`src/rtl/rv_fetch_pkg.sv`:
```
// Shared types and constants for the instruction-fetch stage.
package rv_fetch_pkg;

  typedef enum logic [1:0] {
    FS_BOOT  = 2'd0,
    FS_RUN   = 2'd1,
    FS_DRAIN = 2'd2
  } fetch_state_t;

  localparam int unsigned INSTR_BYTES = 4;
  localparam logic [31:0] NOP_INSTR   = 32'h0000_0013;

  typedef struct packed {
    logic [31:0] pc;
    logic [31:0] instr;
  } fetch_entry_t;

endpackage

```
`src/rtl/fetch_fifo.sv`:
```
// Small synchronous FIFO with flush; used for prefetched words and in-order request PCs.
module fetch_fifo #(
  parameter int  DEPTH = 2,
  parameter type T     = logic [31:0]
) (
  input  logic                   clk,
  input  logic                   rst_n,
  input  logic                   push,
  input  T                       push_data,
  input  logic                   pop,
  input  logic                   flush,
  output T                       head,
  output logic [$clog2(DEPTH):0] count,
  output logic                   empty,
  output logic                   full
);

  localparam int AW = $clog2(DEPTH);

  T              mem_r [DEPTH];
  logic [AW-1:0] wr_ptr_r;
  logic [AW-1:0] rd_ptr_r;
  logic [AW:0]   count_r;
  logic          push_ok_s;
  logic          pop_ok_s;

  // A push into a full FIFO is accepted only when the head leaves in the same cycle.
  always_comb begin
    pop_ok_s  = pop && (count_r != '0);
    push_ok_s = push && ((count_r != (AW+1)'(DEPTH)) || pop_ok_s);
  end

  // Entry storage.
  always_ff @(posedge clk or negedge rst_n) begin
    if (!rst_n) begin
      for (int i = 0; i < DEPTH; i++) mem_r[i] <= '0;
    end else if (push_ok_s && !flush) begin
      mem_r[wr_ptr_r] <= push_data;
    end
  end

  // Pointers and occupancy; flush wins over push and pop.
  always_ff @(posedge clk or negedge rst_n) begin
    if (!rst_n) begin
      wr_ptr_r <= '0;
      rd_ptr_r <= '0;
      count_r  <= '0;
    end else if (flush) begin
      wr_ptr_r <= '0;
      rd_ptr_r <= '0;
      count_r  <= '0;
    end else begin
      if (push_ok_s) wr_ptr_r <= wr_ptr_r + AW'(1);
      if (pop_ok_s)  rd_ptr_r <= rd_ptr_r + AW'(1);
      case ({push_ok_s, pop_ok_s})
        2'b10:   count_r <= count_r + (AW+1)'(1);
        2'b01:   count_r <= count_r - (AW+1)'(1);
        default: count_r <= count_r;
      endcase
    end
  end

  assign head  = mem_r[rd_ptr_r];
  assign count = count_r;
  assign empty = (count_r == '0);
  assign full  = (count_r == (AW+1)'(DEPTH));

endmodule

```
`src/rtl/instr_fetch_unit.sv`:
```
// Instruction fetch: PC, imem req/rsp handshake, prefetch FIFO, redirect flush/drain.
// Optional IFU_PERF_CNT_EN adds perf_fetched / perf_flushed counters.
module instr_fetch_unit
  import rv_fetch_pkg::*;
#(
  parameter logic [31:0] RESET_PC   = 32'h0000_0000,
  parameter int          FIFO_DEPTH = 2
) (
  input  logic        clk,
  input  logic        rst_n,
  output logic        imem_req_valid,
  input  logic        imem_req_ready,
  output logic [31:0] imem_req_addr,
  input  logic        imem_rsp_valid,
  input  logic [31:0] imem_rsp_data,
  input  logic        redirect_valid,
  input  logic [31:0] redirect_pc,
  output logic        instr_valid,
  input  logic        instr_ready,
  output logic [31:0] instr,
  output logic [31:0] instr_pc
`ifdef IFU_PERF_CNT_EN
  ,
  output logic [31:0] perf_fetched,
  output logic [31:0] perf_flushed
`endif
);

  localparam int CW = $clog2(FIFO_DEPTH) + 1;

  fetch_state_t  state_r;
  logic [31:0]   pc_r;
  logic [CW-1:0] inflight_r;
  logic [CW-1:0] drop_cnt_r;
  logic [CW-1:0] inflight_next_s;
  logic [CW-1:0] occupancy_s;
  logic          req_fire_s;
  logic          rsp_keep_s;
  logic          rsp_drop_s;
  logic          pop_s;

  fetch_entry_t  data_head_s;
  logic [CW-1:0] data_count_s;
  logic          data_empty_s;
  logic          data_full_s;
  logic [31:0]   tag_head_s;
  logic [CW-1:0] tag_count_s;
  logic          tag_empty_s;
  logic          tag_full_s;
  logic          unused_s;

  fetch_fifo #(.DEPTH(FIFO_DEPTH), .T(fetch_entry_t)) u_data_fifo (
    .clk       (clk),
    .rst_n     (rst_n),
    .push      (rsp_keep_s),
    .push_data ('{pc: tag_head_s, instr: imem_rsp_data}),
    .pop       (pop_s),
    .flush     (redirect_valid),
    .head      (data_head_s),
    .count     (data_count_s),
    .empty     (data_empty_s),
    .full      (data_full_s)
  );

  fetch_fifo #(.DEPTH(FIFO_DEPTH), .T(logic [31:0])) u_tag_fifo (
    .clk       (clk),
    .rst_n     (rst_n),
    .push      (req_fire_s),
    .push_data (pc_r),
    .pop       (rsp_keep_s),
    .flush     (redirect_valid),
    .head      (tag_head_s),
    .count     (tag_count_s),
    .empty     (tag_empty_s),
    .full      (tag_full_s)
  );

  // Issue gating counts in-flight plus buffered words so every response has a FIFO slot.
  always_comb begin
    occupancy_s = inflight_r + data_count_s;
    if (state_r == FS_RUN) begin
      imem_req_valid = !redirect_valid && (occupancy_s < CW'(FIFO_DEPTH)) && !data_full_s;
    end else begin
      imem_req_valid = 1'b0;
    end
    imem_req_addr = pc_r;
    req_fire_s    = imem_req_valid && imem_req_ready;
    rsp_keep_s    = imem_rsp_valid && (drop_cnt_r == '0) && !redirect_valid;
    rsp_drop_s    = imem_rsp_valid && !rsp_keep_s;
    pop_s         = !data_empty_s && instr_ready && !redirect_valid;
    case ({req_fire_s, imem_rsp_valid})
      2'b10:   inflight_next_s = inflight_r + CW'(1);
      2'b01:   inflight_next_s = inflight_r - CW'(1);
      default: inflight_next_s = inflight_r;
    endcase
  end

  // Decode side sees the FIFO head; zero while empty.
  always_comb begin
    instr_valid = !data_empty_s;
    if (data_empty_s) begin
      instr    = 32'h0000_0000;
      instr_pc = 32'h0000_0000;
    end else begin
      instr    = data_head_s.instr;
      instr_pc = data_head_s.pc;
    end
  end

  // Fetch FSM, PC and in-flight bookkeeping; a redirect always takes precedence.
  always_ff @(posedge clk or negedge rst_n) begin
    if (!rst_n) begin
      state_r    <= FS_BOOT;
      pc_r       <= RESET_PC;
      inflight_r <= '0;
      drop_cnt_r <= '0;
    end else begin
      inflight_r <= inflight_next_s;
      if (redirect_valid) begin
        pc_r       <= {redirect_pc[31:2], 2'b00};
        drop_cnt_r <= inflight_next_s;
        state_r    <= (inflight_next_s != '0) ? FS_DRAIN : FS_RUN;
      end else begin
        if (req_fire_s) pc_r <= pc_r + 32'(INSTR_BYTES);
        if (rsp_drop_s) drop_cnt_r <= drop_cnt_r - CW'(1);
        case (state_r)
          FS_BOOT:  state_r <= FS_RUN;
          FS_RUN:   state_r <= FS_RUN;
          FS_DRAIN: begin
            if ((drop_cnt_r == '0) || (rsp_drop_s && (drop_cnt_r == CW'(1)))) state_r <= FS_RUN;
            else state_r <= FS_DRAIN;
          end
          default:  state_r <= FS_BOOT;
        endcase
      end
    end
  end

`ifdef IFU_PERF_CNT_EN
  // Fetched = FIFO pushes; flushed = entries cleared by redirect plus discarded responses.
  always_ff @(posedge clk or negedge rst_n) begin
    if (!rst_n) begin
      perf_fetched <= 32'h0000_0000;
      perf_flushed <= 32'h0000_0000;
    end else begin
      perf_fetched <= perf_fetched + (rsp_keep_s ? 32'd1 : 32'd0);
      perf_flushed <= perf_flushed + (redirect_valid ? 32'(data_count_s) : 32'd0)
                                   + (rsp_drop_s ? 32'd1 : 32'd0);
    end
  end
`endif

  assign unused_s = ^{redirect_pc[1:0], tag_count_s, tag_empty_s, tag_full_s};

endmodule
```
`config.mk`:
```
export PLATFORM = asap7
export DESIGN_NAME = instr_fetch_unit
export DESIGN_NICKNAME = d
export VERILOG_FILES = /design/src/rtl/rv_fetch_pkg.sv /design/src/rtl/fetch_fifo.sv /design/src/rtl/instr_fetch_unit.sv
export SDC_FILE = /design/constraint.sdc
export NUM_CORES = 1
export LEC_CHECK = 0
export CAP_MARGIN = 20
export CORE_MARGIN = 1.5
export CORE_UTILIZATION = 35
export CORNER = TC
export DETAILED_ROUTE_END_ITERATION = 16
export DONT_BUFFER_PORTS = 1
export PLACE_DENSITY = 0.52
export SYNTH_ARGS = -nofsm -noshare
export SYNTH_HDL_FRONTEND = slang
export SYNTH_HIERARCHICAL = 1
export SYNTH_MINIMUM_KEEP_SIZE = 0
export SYNTH_SLANG_ARGS = --single-unit
```
`constraint.sdc`:
```
# times in ps, capacitances in fF
create_clock -name clk -period 470 [get_ports clk]
set_clock_uncertainty 15 [all_clocks]
set_input_delay 47 -clock clk [delete_from_list [all_inputs] [get_ports clk]]
set_output_delay 47 -clock clk [all_outputs]
set_load 1 [all_outputs]
```
; Word-level counts from Yosys, hierarchy flattened
; Cells that the tools add are included.
; Widths: inputs -> output; s select.
[word_totals]
reg_bits = 238
out_inout_bits = 98
[op_classes]
n_eq_ne = 12
n_reduce_logical = 39
mux = 36
addsub = 13
magnitude_cmp = 7
n_bitwise = 4
[op_table]
columns = cell, count
row1 = $mux 32, 8
row2 = $mux 64, 4
row3 = $bwmux 128, 1
row4 = $bwmux 64, 1
row5 = $demux 64 s1, 1
row6 = $add 32x3->32 const B, 1
row7 = $demux 32 s1, 1
row8 = $reduce_bool 2->1, 9
row9 = $logic_and 1x1->1, 17
row10 = $pmux 2 s2, 4
row11 = $mux 2, 7
row12 = $eq 2x1->1 const B, 5
row13 = $eq 2x2->1 const B, 5
row14 = $mux 1, 9
row15 = $ge 2x2->1 const B, 4
row16 = $not 1->2, 4
row17 = $sub 2x1->2 const B, 4
row18 = $add 2x1->2 const B, 3
row19 = $logic_not 2->1, 3
row20 = $reduce_bool 3->1, 2
row21 = $add 1x1->1 const B, 4
row22 = $logic_not 1->1, 4
row23 = $lt 2x1->1 const B, 2
row24 = $ne 2x2->1 const B, 2
row25 = other kinds (4), 6

; Longest topological paths before layout
[logic_depth]
ltp_word = 11
ltp_mapped = 11
mapped_depth_nobuf = 9

; Hierarchy
; Netlist, hierarchy kept.
[modules_own_cells]
columns = module, area_per_inst_um2, cells_each, seq_area_each_um2, n_inst
row1 = fetch_fifo at u_data_fifo, 99.844, 662, 50.039, 1
row2 = fetch_fifo at u_tag_fifo, 52.371, 377, 25.777, 1
row3 = instr_fetch_unit, 42.107, 350, 13.647, 1

; Worst setup path after synthesis
; No wires, ideal clock.
[synth_timing]
path_kind = reg2reg
from = register u_data_fifo.count_r[1] (netlist: u_data_fifo/count[1])
to = register u_tag_fifo/mem_r[0] (netlist name)
setup_slack_ps = 39.1
t_arrival_ps = 397.1
path_stages_with_launch = 12
setup_time_ps = 18.8
cell_sequence = DFFASRHQNx1 > INVx3 > AND2x2 > OR5x1 > OR3x1 > INVx2 > BUFx2 > INVx3 > OR3x2 > NOR2x2 > BUFx6f > OA21x2
[synth_rtl]
columns = item, line_no
row1 = start: declaration, fetch_fifo.sv:23  ; logic [AW:0] count_r;
row2 = start signal: assignment, fetch_fifo.sv:56  ; 2'b10: count_r <= count_r + (AW+1)'(1);
row3 = start signal: assignment, fetch_fifo.sv:57  ; 2'b01: count_r <= count_r - (AW+1)'(1);
row4 = start signal: assignment, fetch_fifo.sv:58  ; default: count_r <= count_r;
row5 = $eq 2x2->1, fetch_fifo.sv:66  ; assign full = (count_r == (AW+1)'(DEPTH));
row6 = named net data_full_s, instr_fetch_unit.sv:45  ; logic data_full_s;
row7 = $logic_not 1->1, instr_fetch_unit.sv:82  ; imem_req_valid = !redirect_valid && (occupancy_s < CW'(FIFO_DEPTH)) && !data_full_s;
row8 = $logic_and 1x1->1, instr_fetch_unit.sv:82
row9 = $mux 1, instr_fetch_unit.sv:81  ; if (state_r == FS_RUN) begin
row10 = $logic_and 1x1->1, instr_fetch_unit.sv:87  ; req_fire_s = imem_req_valid && imem_req_ready;
row11 = named net req_fire_s, instr_fetch_unit.sv:37  ; logic req_fire_s;
row12 = $logic_and 1x1->1, fetch_fifo.sv:30  ; push_ok_s = push && ((count_r != (AW+1)'(DEPTH)) || pop_ok_s);
row13 = $logic_and 1x1->1, fetch_fifo.sv:37  ; end else if (push_ok_s && !flush) begin
row14 = end signal: indexed assignment, fetch_fifo.sv:38  ; mem_r[wr_ptr_r] <= push_data;
row15 = end: declaration, fetch_fifo.sv:20  ; T mem_r [DEPTH];
; The timed path passes the listed nets, and every way through them passes these cells.
; A chain may end at the register's enable or synchronous reset.

; Worst setup path in the final report
[layout_timing]
from = register u_data_fifo.count_r[1] (netlist: u_data_fifo/count[1])
to = register u_tag_fifo/mem_r[36] (netlist name)
[layout_between]
elab_chain_len = 8
[layout_rtl]
columns = item, line_no
row1 = $add 2x2->2, instr_fetch_unit.sv:80  ; occupancy_s = inflight_r + data_count_s;
row2 = $lt 2x2->1, instr_fetch_unit.sv:82
row3 = $logic_and 1x1->1, instr_fetch_unit.sv:82
row4 = $logic_and 1x1->1 (*), instr_fetch_unit.sv:82
row5 = $mux 1 (*), instr_fetch_unit.sv:81
row6 = $logic_and 1x1->1 (*), instr_fetch_unit.sv:87
row7 = $logic_and 1x1->1 (*), fetch_fifo.sv:30
row8 = $logic_and 1x1->1 (*), fetch_fifo.sv:37
; Every way passes the cells marked *; elsewhere a longest branch is shown, timed or not.

==> flow_metrics.py <==
metrics = {
    "run_status": {
        "status": "complete, no violations",
    },
    "timing": {
        "whs_ps": 1.28,
        "worst_slew_pin_slew_ps": 189,
        "rsz0062_at_grt": "false",
        "finalSetupViolations": 0,
        "maxSlewHeadroom_pct": 40.8,
        "period_needed_ps": 453,
        "max_freq_mhz": 2210,
        "min_period_over_period_pct": 96.4,
        "tns_ps": 0,
        "maxSlewViolCount": 0,
        "hold_viol": 0,
    },
    "routing": {
        "drt_first_pass_iters": 4,
        "num_vias": 14165,
        "avgViaCountPerCell": 7.24,
        "ant_nets": 0,
        "drt-total-wl_mm": 4.79,
        "routedWlPerCell_um": 2.45,
        "first_iter_violations": 328,
        "route.detailed.drc": 0,
    },
    "pwr": {
        "comb_power_share_pct": 37.4,
        "power.switching_mw": 0.766,
        "power.share.clock_pct": 20.8,
        "peakVddDrop_uv": 3190,
        "fin_total_pwr_mw": 2.38,
        "p_leak_nw": 158,
        "seqPwrFrac_pct": 41.8,
        "switching_share_pct": 32.2,
        "power.internal_mw": 1.61,
        "cellPowerDensity_mw_per_mm2": 10600,
    },
    "global_routing": {
        "grt_overflow": 0,
        "grt_start_max_net_pins": 237,
        "grt_usage_pct": 7.96,
        "grt_pass1_wl_mm": 7.23,
        "grt_pass1_vias": 12612,
    },
    "clocking": {
        "clock_sinks": 236,
        "cts_htree_levels": 1,
        "clk_pin_slew_worst_paths_ps": 20,
        "holdBufCountCts": 213,
        "cts_setup_buffers": 0,
        "clock_latency_ps": 86,
        "clock_path_buffers": 3,
        "cts_root_buf": "BUFx8",
        "cts_buffers": 16,
        "cts_tree": "built",
    },
    "die": {
        "die_area_um2": 705,
        "dieHeight_um": 26.6,
        "coreArea_um2": 547,
        "die_w_um": 26.6,
        "start_util_pct": 35.5,
        "fp-row-count": 86,
        "io_pins": 168,
    },
    "synthesis": {
        "synthCells": 1388,
        "synth_area_um2": 194,
        "syn_area_per_cell_um2": 0.140,
        "synth_warnings": 34,
    },
    "layout": {
        "fin_cells": 1956,
        "final_net_count": 1844,
        "nFillCells": 2768,
        "drive_gt1_share_pct": 35.3,
        "most-common-layout-cells": "DFFASRHQNx1, TIEHIx1, BUFx2",
        "final_core_util_pct": 41.0,
        "diodes": 0,
        "syn_to_final_growth_pct": 15.3,
    },
    "setup_path": {
        "endpoint_kind": "register",
        "crit_path_max_incr_delay_ps": 86,
        "cp-start-kind": "register",
        "crit_required_ps": 521,
        "worstPathArrival_ps": 504,
        "crit_path_cell_trace": "INVx3 > XNOR2x2 > NOR3x1 > OR3x1 > INVx2 > OA31x2 > NAND2x2 > AO21x2",
        "path_class": "reg2reg",
        "path_max_fanout": 33,
        "critical_path.slowest_cell": "NAND2x2",
    },
    "placed_design": {
        "globalplace.congestion": 0.551,
        "port_buffers": 0,
        "dp_hpwl_mm": 2.83,
        "place_inst": 1709,
    },
    "run": {
        "cap_violations": 0,
    },
    "min_path": {
        "holdCritPathClass": "in2reg",
    },
}
## worst paths after layout
| check | cells after the start | startpoint | slack [ps] | endpoint |
|---|---|---|---|---|
| max in group asynchronous | 7 | rst_n | 247 | u_tag_fifo/mem_r[36] |
| worst min register to register | 2 | u_tag_fifo/wr_ptr_r | 56 | u_tag_fifo/wr_ptr_r |
| worst min-delay path | 4 | imem_rsp_data[17] | 1 | u_data_fifo/mem_r[81] |
| min in group asynchronous | 5 | rst_n | 14 | u_data_fifo/mem_r[23] |
| worst max register to register | 8 | u_data_fifo/count[1] | 17 | u_tag_fifo/mem_r[36] |
| worst max-delay path | 8 | u_data_fifo/count[1] | 17 | u_tag_fifo/mem_r[36] |
## area by class of cell
cell class | count | area [um2] | area share (%)
Clock buffer | 26 | 6.21 | 2.77
Tie cell | 242 | 10.6 | 4.73
Clock inverter | 2 | 0.160 | 0.0716
Multi-Input combinational cell | 861 | 85.2 | 38.1
Tap cell | 172 | 5.02 | 2.24
Timing Repair Buffer | 234 | 19.0 | 8.48
Inverter | 183 | 8.25 | 3.69
Sequential cell | 236 | 89.5 | 40.0
## critical path: cells and delay by family (launching register included)
kind | cells | cell delay, ps
buffers and inverters | 2 | 36
flip-flops | 1 | 83
XOR/XNOR | 1 | 43
AND/OR/NAND/NOR | 3 | 139
AO/OA/AOI/OAI | 2 | 105
## sequential cells by signal, indices dropped and copies added (netlist names)
register              count
drop_cnt_r                2
u_data_fifo/count         2
u_tag_fifo/wr_ptr_r       1
state_r                   2
imem_req_addr            30
inflight_r                2
u_tag_fifo/count          2
u_data_fifo/wr_ptr_r      1
u_tag_fifo/mem_r         64
u_data_fifo/rd_ptr_r      1
u_tag_fifo/rd_ptr_r       1
u_data_fifo/mem_r       128
## layer usage
metal	GRT usage (%)	vias to the layer above	wire length [um]
M7	0	-	0
M4	2.32	82	435
M2	20.0	8142	2020
M6	0	0	0
M5	0.823	0	79
M3	15.7	786	2260
M1	-	5155	-
## power by group through the flow
| stage | clock network [mW] | registers [mW] | logic (mW) |
|---|---|---|---|
| CTS | 0.501 | 0.995 | 0.888 |
| global placement | 0 | 1.00 | 0.787 |
| global route | 0.518 | 1.01 | 0.941 |
| finish | 0.494 | 0.992 | 0.890 |
| detailed placement | 0 | 1.01 | 0.794 |
| floorplan | 0 | 0.989 | 0.745 |
## stage by stage
stage,cell area (um2),worst slack (ps)
2_1_floorplan,205,39.1
3_3_place_gp,200,25.5
3_5_place_dp,200,25.6
4_1_cts,222,20.8
5_1_grt,224,6.87
6_report,224,16.7
No activity file was read; power rests on OpenSTA's default activity.
